**src/rtl/alu_arbiter.sv**
```systemverilog
`default_nettype none
// ============================================================================
// Module   : alu_arbiter
// Brief    : Round-robin arbiter sharing one combinational ALU between two
//            valid/ready requesters, with a registered, id-tagged response.
// Revision : 1.0 - initial release
// ============================================================================
module alu_arbiter (
  input  logic        clk_i,
  input  logic        rst_ni,
  input  logic        req0_valid_i,
  output logic        req0_ready_o,
  input  logic [7:0]  req0_x_i,
  input  logic [7:0]  req0_y_i,
  input  logic [1:0]  req0_m_i,
  input  logic [1:0]  req0_s_i,
  input  logic        req1_valid_i,
  output logic        req1_ready_o,
  input  logic [7:0]  req1_x_i,
  input  logic [7:0]  req1_y_i,
  input  logic [1:0]  req1_m_i,
  input  logic [1:0]  req1_s_i,
  output logic [7:0]  alu_x_o,
  output logic [7:0]  alu_y_o,
  output logic [1:0]  alu_m_o,
  output logic [1:0]  alu_s_o,
  input  logic [15:0] alu_z_i,
  output logic        rsp_valid_o,
  input  logic        rsp_ready_i,
  output logic        rsp_id_o,
  output logic [15:0] rsp_z_o
);

  typedef enum logic [1:0] {
    IDLE = 2'd0,
    EXEC = 2'd1,
    RESP = 2'd2
  } state_t;

  state_t      state_q;
  logic        last_q;
  logic [7:0]  alu_x_q;
  logic [7:0]  alu_y_q;
  logic [1:0]  alu_m_q;
  logic [1:0]  alu_s_q;
  logic [15:0] rsp_z_q;
  logic        rsp_id_q;
  logic        rsp_valid_q;

  logic        grant_id;
  logic        accept;
  logic [7:0]  sel_x;
  logic [7:0]  sel_y;
  logic [1:0]  sel_m;
  logic [1:0]  sel_s;

  // On a tie the requester that did not win last time is served.
  always_comb begin
    grant_id = req1_valid_i;
    if (req0_valid_i && req1_valid_i) begin
      grant_id = ~last_q;
    end
  end

  assign req0_ready_o = rst_ni && (state_q == IDLE) && req0_valid_i && !grant_id;
  assign req1_ready_o = rst_ni && (state_q == IDLE) && req1_valid_i &&  grant_id;
  assign accept       = (req0_valid_i && req0_ready_o) || (req1_valid_i && req1_ready_o);

  always_comb begin
    sel_x = req0_x_i;
    sel_y = req0_y_i;
    sel_m = req0_m_i;
    sel_s = req0_s_i;
    if (grant_id) begin
      sel_x = req1_x_i;
      sel_y = req1_y_i;
      sel_m = req1_m_i;
      sel_s = req1_s_i;
    end
  end

  always_ff @(posedge clk_i) begin
    if (!rst_ni) begin
      state_q     <= IDLE;
      last_q      <= 1'b1;
      alu_x_q     <= 8'd0;
      alu_y_q     <= 8'd0;
      alu_m_q     <= 2'd0;
      alu_s_q     <= 2'd0;
      rsp_z_q     <= 16'd0;
      rsp_id_q    <= 1'b0;
      rsp_valid_q <= 1'b0;
    end else begin
      case (state_q)
        IDLE: begin
          if (accept) begin
            alu_x_q  <= sel_x;
            alu_y_q  <= sel_y;
            alu_m_q  <= sel_m;
            alu_s_q  <= sel_s;
            rsp_id_q <= grant_id;
            last_q   <= grant_id;
            state_q  <= EXEC;
          end
        end
        EXEC: begin
          // ALU inputs have settled for a full cycle; capture its result.
          rsp_z_q     <= alu_z_i;
          rsp_valid_q <= 1'b1;
          state_q     <= RESP;
        end
        RESP: begin
          if (rsp_ready_i) begin
            rsp_valid_q <= 1'b0;
            state_q     <= IDLE;
          end
        end
        default: begin
          rsp_valid_q <= 1'b0;
          state_q     <= IDLE;
        end
      endcase
    end
  end

  assign alu_x_o     = alu_x_q;
  assign alu_y_o     = alu_y_q;
  assign alu_m_o     = alu_m_q;
  assign alu_s_o     = alu_s_q;
  assign rsp_z_o     = rsp_z_q;
  assign rsp_id_o    = rsp_id_q;
  assign rsp_valid_o = rsp_valid_q;

endmodule
`default_nettype wire

```
**config.mk**
```make
export PLATFORM = ihp-sg13g2
export DESIGN_NAME = alu_arbiter
export DESIGN_NICKNAME = d
export VERILOG_FILES = /design/src/rtl/alu_arbiter.sv
export SDC_FILE = /design/constraint.sdc
export NUM_CORES = 1
export LEC_CHECK = 0
export BUFFER_PORTS_ARGS = -buffer_cell sg13g2_buf_2
export CORE_MARGIN = 35
export CORE_UTILIZATION = 50
export CTS_CLUSTER_DIAMETER = 120
export DETAILED_ROUTE_END_ITERATION = 10
export PLACE_DENSITY = 0.9
export SYNTH_ARGS = -nofsm -noshare
export SYNTH_HDL_FRONTEND = slang
export SYNTH_SLANG_ARGS = --single-unit
```
**constraint.sdc**
```tcl
create_clock -name clk_i -period 0.9 [get_ports clk_i]
set_input_delay 0.18 -clock clk_i [delete_from_list [all_inputs] [get_ports clk_i]]
set_output_delay 0.18 -clock clk_i [all_outputs]
set_load 0.03 [all_outputs]
```
==> impl_results.md, run 1 <==
- Status: complete, but fails checks
- Violated checks: setup timing
- Buf/Inv on CP: 2
- Setup Total Neg Slack: -1.29 ns
- Post-synthesis xor/xnor area fraction: 0%
- Die height: between 150 and 200 um
- Element type at the critical path start: register
- Initial antenna violation count: 0
- CTS Sinks: 41
- RSZ-0062 raised after global routing: yes
- Highest Signal Layer: Metal4
- DR WL Metal4: 268 um
- Post-DRT Antenna Nets: 0
- Crit path arrival time: just under 0.9 ns
- Row cnt: 23
- Hold/Removal Path Class: input port to register
- Synth Register Bits: a little over 40
- TritonCTS clock tree: built
- Die area: 26300 um2
- Post-detail-place hpwl: 9830 um
- Yosys warning count: 1
- Avg Synthesized Cell Area: 16.4 um2
- Via count: 2436
- Drt first pass iters: 4
- Cell-by-cell listing of the critical path: nor2_2 -> buf_8 -> nand3_1 -> nor2_2 -> buf_8
- Vias per cell: 5.39
- Placeable core area: roughly 8000 um2
- Total grt overflow: 0
- Io pins: between 100 and 150
- Max Slew Vio Count: 0
- Syn-to-layout area delta: 41.8%
- Max Root-Sink Buffers: 2
- CP max-delay cell: dfrbpq_2
- 1st-iter DRT viols: around 220
- Nets: 508
- Final period util: 117%
- WL Metal2: roughly 7400 um
- Post-Syn Area: 4260 um2
- Maximum clock rate: between 900 and 1000 MHz
- Max-fanout violation count: 0
- Vias in the first global route: between 2000 and 2500
- Max-cap violations: 0
- Clock slew seen by the registers of the worst setup and hold paths: around 0.050 ns
- Worst R2R Start: state_q[1]
- Final hold vios: 0
- Setup violations, final: 16
- CTS H-tree lvls: 3
- Critical Path RT: approximately 0.7 ns
- Initial core utilization: around 53%
- Max Clock Skew: ~0.0054 ns
- Slew margin rel.: between 90% and 100%
- Cts hold-fix bufs: 0
- Synth Instances: 259
- Diodes inserted: 0
- CP endpoint kind: output port
- VDD IR max: 10800 uV
- Final Wtd Congestion: about 0.5
- Global Route Usage Sum: under 10%
- Layout cell share with drive strength beyond 1: roughly a third
- CP top delay family: simple AND/OR/NAND/NOR gates
- P_leak: 165 nW
- Max incr delay on CP: 0.19 ns
- Min-delay src: alu_z_i[13]
- Metal3 WL: about 4300 um
- Routed length per placed instance: roughly 27 um
- First-pass GRT wire length: approximately 17000 um
- Worst R2R Setup Slack: -0.14 ns
- Hold depth: 3
- Minimum clock period: approximately 1.1 ns
- Sequential element share of the synthesized area: 47.2%
- Reg2reg end: alu_x_o[7]
- TritonCTS Buffers: 9
- Netlist cell types: 24
- Setup CP Type: register to output port
- Fin worst setup slack: -0.157 ns
- Post-synthesis compound-gate area fraction: a little over a tenth
- Simple-gate portion of the synthesized area: between 20% and 30%
- Worst Max-Slew Pin Slew: 0.161 ns
- IO Port Bufs: 100
- Proportion of synthesized area in mux cells: 0%
- Tap Cells: 0
- Final Routed Wirelength: approximately 12000 um
- Worst-Skew Late Latency: between 0.2 and 0.25 ns
- Pin count of the biggest net entering global routing: 9
- Residual DRC: 0
- Worst hold margin: 0.122 ns
- Largest family of logic cells by synthesized area: simple AND/OR/NAND/NOR gates
- Power per cell area: approximately 770 nW/um2
- Root buffer cell: buf_4
- Worst reg2reg path depth: 8
- Worst Hold End: rsp_z_o[13]
- Crit-path max FO: 6
- Die W: 162 um
sequential cells by signal, summed over array words and instances (netlist names):
signal       count
last_q           1
state_q          2
rsp_z_o         16
alu_x_o          8
rsp_valid_o      1
alu_m_o          2
alu_y_o          8
alu_s_o          2
rsp_id_o         1
cell usage in the layout, fill, tap and decap left out, types with 2 or more instances in the layout:
cell type  synthesis  layout
o21ai_1            3       3
buf_2              7     114
dfrbpq_2           0       3
inv_1             42      49
buf_8              8      18
tiehi              1      41
and3_1             2       2
a21o_1            21      21
and4_1            21      21
buf_1              9      31
nand2b_1          16      16
nor2_1             3       2
nor2_2             1       2
nand2_1           16      12
a21oi_2            0       4
buf_4              0      10
a21oi_1           19      15
nand2_2            1       5
nand4_1           40      40
dfrbpq_1          41      38
how the worst max path moves through the flow:
| stage | to | startpoint | cells after the start | slack [ns] |
|---|---|---|---|---|
| finish | req1_ready_o | state_q[1] | 5 | -0.16 |
| global route | req1_ready_o | state_q[1] | 5 | -0.21 |
| CTS | req1_ready_o | state_q[1] | 5 | -0.16 |
| detailed placement | alu_x_o[7] | state_q[0] | 6 | -0.11 |
| global placement | alu_y_o[6] | req0_valid_i | 5 | 0.002 |
| floorplan | req1_ready_o | state_q[0] | 5 | 0.004 |
report_power, final:
part	internal, mW	switching (mW)	total [mW]
Clock	0.391	0.427	0.818
Combinational	0.553	0.556	1.11
Sequential	2.67	0.0582	2.73
Total	3.62	1.04	4.66
worst reg2reg max path, delay by kind of cell, from the launching register on:
family                 cells  stage delay, ns
flip-flops                 1            0.19
AND/OR/NAND/NOR            2            0.23
buffers and inverters      5            0.41
AO/OA/AOI/OAI              1            0.10
layout make-up:
type                            count  area [um2]
Tie cell                           41         298
Sequential cell                    41        2010
Inverter                           42         229
Timing Repair Buffer              164        1700
Clock inverter                      7        38.1
Multi-Input combinational cell    148        1630
Fill cell                         368        1970
Clock buffer                        9         131
through the flow:
stage	utilization, %	instances	power, mW	area (um2)	worst slack (ns)
after floorplan	-	299	3.38	4560	0.00391
after global placement	68.6	424	3.67	5500	0.00185
after detailed placement	68.7	425	3.70	5500	-0.107
after CTS	72.8	448	4.58	5830	-0.163
after global routing	75.4	452	4.85	6040	-0.211
final	75.4	452	4.66	6040	-0.157
metal layers:
| layer | track usage [%] | vias up |
|---|---|---|
| Metal1 | - | 1269 |
| Metal2 | 17.5 | 1114 |
| Metal3 | 7.45 | 53 |
| Metal4 | 0 | 0 |
| Metal5 | 0 | - |
synth_stat cells:
cell type	number	area share, %
nand2b_1	16	3.4
a21o_1	21	6.3
dlygate4sd1_1	1	0.34
buf_16	2	2.1
dfrbpq_1	41	47
nor2_2	1	0.26
nand2b_2	1	0.34
nand2_2	1	0.26
nor2b_1	1	0.21
tiehi	1	0.17
nor2_1	3	0.51
buf_2	7	1.5
and4_1	21	7.2
nand3_1	1	0.21
buf_8	8	4.4
nand4_1	40	10
a21oi_1	19	4.0
nand2_1	16	2.7
o21ai_1	3	0.64
or2_1	1	0.21
buf_1	9	1.5
and3_1	2	0.60
inv_1	42	5.4
nor2b_2	1	0.30
timing repair:
item,in CTS,in global routing
setup buffers,8,6
endpoints found under the setup margin,13,35
pin swaps,7,6
gates resized for setup,21,27
endpoints found under the hold margin,0,0
gates cloned,0,0
cells by family after synthesis:
logic type,after synthesis
simple gates,105
compound gates,43
other cells,1
buf+inv,69
flops,41
No activity file was read; power rests on OpenSTA's default activity.
==> inputs of run 2 (changes only) <==
--- a/config.mk
+++ b/config.mk
@@ -5,12 +5,13 @@
 export SDC_FILE = /design/constraint.sdc
 export NUM_CORES = 1
 export LEC_CHECK = 0
+export ABC_AREA = 1
 export BUFFER_PORTS_ARGS = -buffer_cell sg13g2_buf_2
 export CORE_MARGIN = 35
 export CORE_UTILIZATION = 50
-export CTS_CLUSTER_DIAMETER = 120
+export CTS_CLUSTER_DIAMETER = 100
 export DETAILED_ROUTE_END_ITERATION = 10
-export PLACE_DENSITY = 0.9
+export PLACE_DENSITY = 0.91
 export SYNTH_ARGS = -nofsm -noshare
 export SYNTH_HDL_FRONTEND = slang
 export SYNTH_SLANG_ARGS = --single-unit
==> run 2 against run 1 <==
The flow still finishes with violations (setup timing). Combinational power down 13%. Non-clock buffer count decreased by 13. Sequential power is essentially flat. Critical path depth did not move. Routed wire length fell by 3.1%. Sequential cell count is the same. Largest cell class unchanged.
==> impl_results.md, run 2 <==
- Sequential power share: 60.4% (+1.8 points)
- Fin worst setup slack: -0.109 ns (+0.0479 ns)
- RSZ-0062 raised after global routing: yes
- Die height: 160 um (-1.3%)
- Max Root-Sink Buffers: 2 (unchanged)
- Post-synth top flop: dfrbpq_1
- Slew margin rel.: 94.0% (+0.40 points)
- Top cells by count, synth: nor2b_1 (60), nand2_1 (46), inv_1 (42)
- Metal3 WL: 4500 um (+3.6%)
- Crit-path max FO: 3 (-3)
- Main area contributors after synthesis: dfrbpq_1 (49%), nor2b_1 (13%), nand2_1 (8.2%)
- Io pins: 101 (unchanged)
- Power per cell area: 768 nW/um2 (-0.47%)
- Critical Path RT: 0.72 ns (about the same)
- Cts hold-fix bufs: 0 (unchanged)
- Placeable core area: 7800 um2 (-2.6%)
- Final Wtd Congestion: 0.561 (+9.8%)
- Netlist cell types: 17 (-29%)
- Avg Synthesized Cell Area: 13.8 um2 (-16%)
- Vias in the first global route: 2216 (-6.3%)
- Synth area leader: dfrbpq_1
- Diodes inserted: 0 (unchanged)
- CTS H-tree lvls: 3 (unchanged)
- Clock network power share: 18.3% (+0.7 points)
- Buf/Inv on CP: 2 (unchanged)
- Minimum clock period: 1.01 ns (-0.0479 ns)
- DR WL Metal4: 539 um (+100%)
- Worst Max-Slew Pin Slew: 0.151 ns (-0.0100 ns)
- Max incr delay on CP: 0.20 ns (about the same)
- Vias per cell: 4.88 (-9.4%)
- Switch Pwr: 1.02 mW (-2.2%)
- Nets: 539 (+6.1%)
- Final Routed Wirelength: 11700 um (-3.1%)
- Syn-to-layout area delta: 44.8%
- Element type at the critical path start: register
- Crit-path most repeated cell: nor2_2
- Pin count of the biggest net entering global routing: 9 (unchanged)
- Number of flip-flops in the largest register: 16 (unchanged)
- VDD IR max: 19100 uV (+77%)
- TritonCTS Buffers: 9 (unchanged)
- Tap Cells: 0 (unchanged)
- Yosys warning count: 1 (unchanged)
- Clock slew seen by the registers of the worst setup and hold paths: 0.05 ns (about the same)
- Hold/Removal Path Class: input port to register
- Post-Syn Area: 4070 um2 (-4.5%)
- Total grt overflow: 0 (unchanged)
- Worst-Skew Late Latency: 0.23 ns (about the same)
- Comb power frac: 21.3% (-2.5 points)
- Layout cell share with drive strength beyond 1: 29.8% (-5.1 points)
- Final Power: 4.52 mW (-2.9%)
- IO Port Bufs: 100 (unchanged)
- Post-DRT Antenna Nets: 0 (unchanged)
- DP Worst Slack: -0.0915 ns (+0.0152 ns)
- 1st-iter DRT viols: 164 (-24%)
- Cell count after placement: 451 (+6.1%)
- CP endpoint kind: output port
- Status: complete, but fails checks
- Share of the synthesized area in the top cell type: 49.4% (+2.2 points)
- Setup violations, final: 22 (+6)
- Routed length per placed instance: 24.2 um (-9.3%)
- FILL cells: 319 (-13%)
- Sequential element share of the synthesized area: 49.4% (+2.2 points)
- Final hold vios: 0 (unchanged)
- Violated checks: setup timing
- Max-cap violations: 0 (unchanged)
- CP top delay family: simple AND/OR/NAND/NOR gates
- Global Route Usage Sum: 5.83% (-0.13 points)
- Switching Fraction: 22.5% (+0.16 points)
- Max Slew Vio Count: 0 (unchanged)
- Residual DRC: 0 (unchanged)
- Via count: 2359 (-3.2%)
- Initial antenna violation count: 0 (unchanged)
- WL Metal2: 6640 um (-11%)
- Post-route insts no fill: 483 (+6.9%)
- Post-detail-place hpwl: 9480 um (-3.6%)
- TritonCTS clock tree: built
- Leading cell type in the layout, fill and taps excluded: buf_2
- Max Clock Skew: 0.00584 ns (+0.000428 ns)
- Final period util: 112% (-5.3 points)
- First-pass GRT wire length: 16200 um (-5.7%)
- Root buffer cell: buf_4
- Setup Total Neg Slack: -1.52 ns (-0.236 ns)
- CP max-delay cell: dfrbpq_2
- Max-fanout violation count: 0 (unchanged)
- Cell-by-cell listing of the critical path: nor2_2 -> nand3_1 -> buf_4 -> nor2_2 -> buf_8
- Synth Register Bits: 41 (unchanged)
- Crit path arrival time: 0.83 ns (-0.05 ns)
- Die area: 25700 um2 (-2.6%)
- Maximum clock rate: 991 MHz (+4.8%)
- Synth Instances: 294 (+14%)
- Row cnt: 23 (unchanged)
- Setup CP Type: register to output port
- Die W: 160 um (-1.3%)
- CTS Sinks: 41 (unchanged)
- Drt first pass iters: 4 (unchanged)
- Worst hold margin: 0.118 ns (-0.00353 ns)
- Count leader, synth: nor2b_1
- Initial core utilization: 52.1% (-1.0 points)
- Internal power: 3.50 mW (-3.1%)
- Most used cells in the layout excluding fill and tap cells: buf_2 (104), nor2b_1 (60), inv_1 (47)
- P_leak: 170 nW (+2.7%)
run 2: changes by cell type in the layout (fill, tap and decap cells not counted), moves of 16 or more:
cell,delta
nand4_1,-40
nor2b_1,+59
a21o_1,-21
nand3_1,+22
nor2_1,+18
and4_1,-21
nand2b_1,-16
nand2_1,+33
run 2: cell families after synthesis:
family                 Yosys count  synth area share (%)
DFF                             41                  49.4
buffers and inverters           60                  9.95
AOI/OAI and AO/OA               37                  8.52
other                            1                 0.178
and+or+nand+nor                155                  32.0
run 2: final timing paths:
check | from | slack [ns] | depth (start not counted) | endpoint
hold reg to reg | rsp_id_o | 0.31 | 2 | rsp_id_o
setup / recovery | state_q[1] | -0.11 | 5 | req0_ready_o
setup reg to reg | state_q[1] | -0.08 | 7 | alu_y_o[1]
hold / removal | alu_z_i[4] | 0.12 | 3 | rsp_z_o[4]
run 2: final cells by class:
type / instances / area (um2) / share of cell area (%)
multi-input cells: 192 / 1650 / 28.1
repair buffers: 151 / 1520 / 25.9
flip-flops and latches: 41 / 2010 / 34.2
clock inverters: 7 / 38.1 / 0.647
tie cells: 41 / 298 / 5.05
inverters: 42 / 232 / 3.94
clock buffers: 9 / 131 / 2.22
run 2: routing by layer:
metal / track usage (%) / share of wire (%)
Metal4: 0 / 4.6
Metal2: 15.9 / 57
Metal3: 8.23 / 39
Metal5: 0 / 0
run 2: power groups by stage:
stage | clock, mW | sequential (mW) | combinational (mW)
after global routing | 0.927 | 2.74 | 1.05
final | 0.828 | 2.73 | 0.962
after floorplan | 0 | 2.90 | 0.373
after global placement | 0 | 2.75 | 0.846
after CTS | 0.853 | 2.73 | 0.922
after detailed placement | 0 | 2.76 | 0.874
run 2: metrics by stage:
step                      util, %  instance area (um2)
final                        75.5                 5890
after global routing         75.5                 5890
after CTS                    73.9                 5770
after detailed placement     69.7                 5440
after global placement       69.7                 5440
after floorplan                 -                 4360
run 2: worst min-delay path: stages:
cell and delay, ns:
buf_2 0.06, inv_1 0.03, a21oi_1 0.05
run 2: repair_timing:
action                                 CTS  global route
pin swaps                                5             5
endpoints found under the hold margin    0             0
gates resized for setup                 15            11
setup buffers                           11             6
setup endpoints to repair               27            32
==> inputs of run 3 (changes only) <==
--- a/config.mk
+++ b/config.mk
@@ -11,6 +11,7 @@
 export CORE_UTILIZATION = 50
 export CTS_CLUSTER_DIAMETER = 100
 export DETAILED_ROUTE_END_ITERATION = 10
+export HOLD_SLACK_MARGIN = 0.12
 export PLACE_DENSITY = 0.91
 export SYNTH_ARGS = -nofsm -noshare
 export SYNTH_HDL_FRONTEND = slang
==> run 3 against run 2 <==
The flow still finishes with violations (setup timing). Count of clock-buffer cells in the layout stayed put. Global-route usage is 0.091 points higher. Via count is 3.7% higher. Clock skew hardly changed. Total power is 0.79% higher. Setup slack better by 0.0029 ns. Sequential cell count stayed put.
==> impl_results.md, run 3 (synthesis gave the netlist of run 2 again) <==
- Nets: 550 (+2.0%)
- Power per cell area: 751 nW/um2 (-2.2%)
- RSZ-0062 raised after global routing: yes
- Sequential power share: 60.0% (-0.4 points)
- Row cnt: 23 (unchanged)
- Status: complete, but fails checks
- Final Wtd Congestion: 0.561 (unchanged)
- Crit-path max FO: 3 (unchanged)
- Switch Pwr: 1.03 mW (+1.0%)
- Internal power: 3.53 mW (+0.73%)
- Die W: 160 um (unchanged)
- Element type at the critical path start: register
- Minimum clock period: 1.01 ns (-0.00289 ns)
- Most used cells in the layout excluding fill and tap cells: buf_2 (104), nor2b_1 (60), inv_1 (47)
- VDD IR max: 19100 uV (-0.26%)
- Final Routed Wirelength: 12200 um (+4.7%)
- Initial antenna violation count: 0 (unchanged)
- CTS H-tree lvls: 3 (unchanged)
- Post-detail-place hpwl: 9480 um (unchanged)
- TritonCTS clock tree: built
- Slew margin rel.: 93.7% (-0.30 points)
- Residual DRC: 0 (unchanged)
- Post-route insts no fill: 494 (+2.3%)
- Die height: 160 um (unchanged)
- Post-DRT Antenna Nets: 0 (unchanged)
- Worst-Skew Late Latency: 0.22 ns (about the same)
- Setup violations, final: 22 (unchanged)
- P_leak: 164 nW (-3.5%)
- Comb power frac: 21.9% (+0.6 points)
- Leading cell type in the layout, fill and taps excluded: buf_2
- Syn-to-layout area delta: 49.2%
- Hold/Removal Path Class: input port to register
- Global Route Usage Sum: 5.92% (+0.091 points)
- Fin worst setup slack: -0.106 ns (+0.00289 ns)
- Max incr delay on CP: 0.20 ns (about the same)
- Number of flip-flops in the largest register: 16 (unchanged)
- Root buffer cell: buf_4
- CP max-delay cell: dfrbpq_2
- Switching Fraction: 22.6% (+0.048 points)
- Max Root-Sink Buffers: 2 (unchanged)
- Total grt overflow: 0 (unchanged)
- Crit-path most repeated cell: nor2_2
- Io pins: 101 (unchanged)
- Tap Cells: 0 (unchanged)
- Layout cell share with drive strength beyond 1: 29.1% (-0.66 points)
- Critical Path RT: 0.72 ns (about the same)
- IO Port Bufs: 100 (unchanged)
- Clock slew seen by the registers of the worst setup and hold paths: 0.05 ns (about the same)
- Setup CP Type: register to output port
- Initial core utilization: 52.1% (unchanged)
- Cell count after placement: 451 (unchanged)
- CP endpoint kind: output port
- Violated checks: setup timing
- CTS Sinks: 41 (unchanged)
- Final hold vios: 0 (unchanged)
- Final period util: 112% (-0.32 points)
- Vias in the first global route: 2251 (+1.6%)
- Max-fanout violation count: 0 (unchanged)
- Max Clock Skew: 0.00594 ns (+0.000100 ns)
- Drt first pass iters: 4 (unchanged)
- Cell-by-cell listing of the critical path: nor2_2 -> nand3_1 -> buf_4 -> nor2_2 -> buf_8
- Maximum clock rate: 994 MHz (+0.29%)
- Placeable core area: 7800 um2 (unchanged)
- Buf/Inv on CP: 2 (unchanged)
- Via count: 2447 (+3.7%)
- TritonCTS Buffers: 9 (unchanged)
- Worst Max-Slew Pin Slew: 0.158 ns (+0.00750 ns)
- Max-cap violations: 0 (unchanged)
- 1st-iter DRT viols: 172 (+4.9%)
- Die area: 25700 um2 (unchanged)
- Vias per cell: 4.95 (+1.4%)
- Crit path arrival time: 0.83 ns (about the same)
- CP top delay family: simple AND/OR/NAND/NOR gates
- Pin count of the biggest net entering global routing: 9 (unchanged)
- Worst hold margin: 0.138 ns (+0.0194 ns)
- Clock network power share: 18.2% (about the same)
- First-pass GRT wire length: 16500 um (+1.8%)
- Max Slew Vio Count: 0 (unchanged)
- Routed length per placed instance: 24.8 um (+2.4%)
- Diodes inserted: 0 (unchanged)
-- run 3: cell types whose count changed in the layout (fill, tap and decap cells not counted), sizes merged --
cell and delta:
dlygate4sd3 +11
-- run 3: per-stage QoR --
stage	util, %	setup slack [ns]	power [mW]	cell area (um2)	TNS, ns
2_1_floorplan	-	0.0541	3.27	4360	0
3_3_place_gp	69.7	-0.0567	3.60	5440	-0.777
3_5_place_dp	69.7	-0.0915	3.64	5440	-1.34
4_1_cts	74.9	-0.115	4.52	5850	-1.22
5_1_grt	77.8	-0.156	4.76	6070	-2.93
6_report	77.8	-0.106	4.56	6070	-1.62
-- run 3: path summary, 6_finish.rpt --
kind | slack (ns) | cells past startpoint | end | from
setup reg to reg | -0.09 | 8 | alu_y_o[3] | state_q[1]
setup / recovery | -0.11 | 5 | req0_ready_o | state_q[1]
hold reg to reg | 0.31 | 2 | rsp_id_o | rsp_id_o
hold / removal | 0.14 | 3 | rsp_z_o[5] | alu_z_i[5]
-- run 3: per-layer routing --
| layer | routed length (um) | global-route usage, % |
|---|---|---|
| Metal5 | 0 | 0 |
| Metal4 | 377 | 0 |
| Metal3 | 4640 | 8.33 |
| Metal2 | 7220 | 16.2 |
-- run 3: cell type report --
cell class	instances	area, um2
clock inverters	7	38.1
flip-flops and latches	41	2010
repair buffers	162	1700
clock buffers	9	131
inverters	42	232
fillers	298	1730
multi-input cells	192	1650
tie cells	41	298
-- run 3: power groups by stage --
stage / registers [mW] / clock network, mW / logic (mW)
3_5_place_dp: 2.76 / 0 / 0.874
5_1_grt: 2.74 / 0.932 / 1.08
4_1_cts: 2.73 / 0.853 / 0.935
2_1_floorplan: 2.90 / 0 / 0.373
6_report: 2.73 / 0.829 / 0.997
3_3_place_gp: 2.75 / 0 / 0.846
-- run 3: repair_timing --
action	4_1_cts	5_1_grt
pin swaps	5	5
hold endpoints to repair	5	6
cloned	0	0
hold buffers	5	6
endpoints found under the setup margin	27	32
resized for setup	15	11
setup buffers	11	6
-- run 3: tightest hold or removal path: stages --
cell and delay (ns):
buf_2 0.06, inv_1 0.03, a21oi_1 0.06
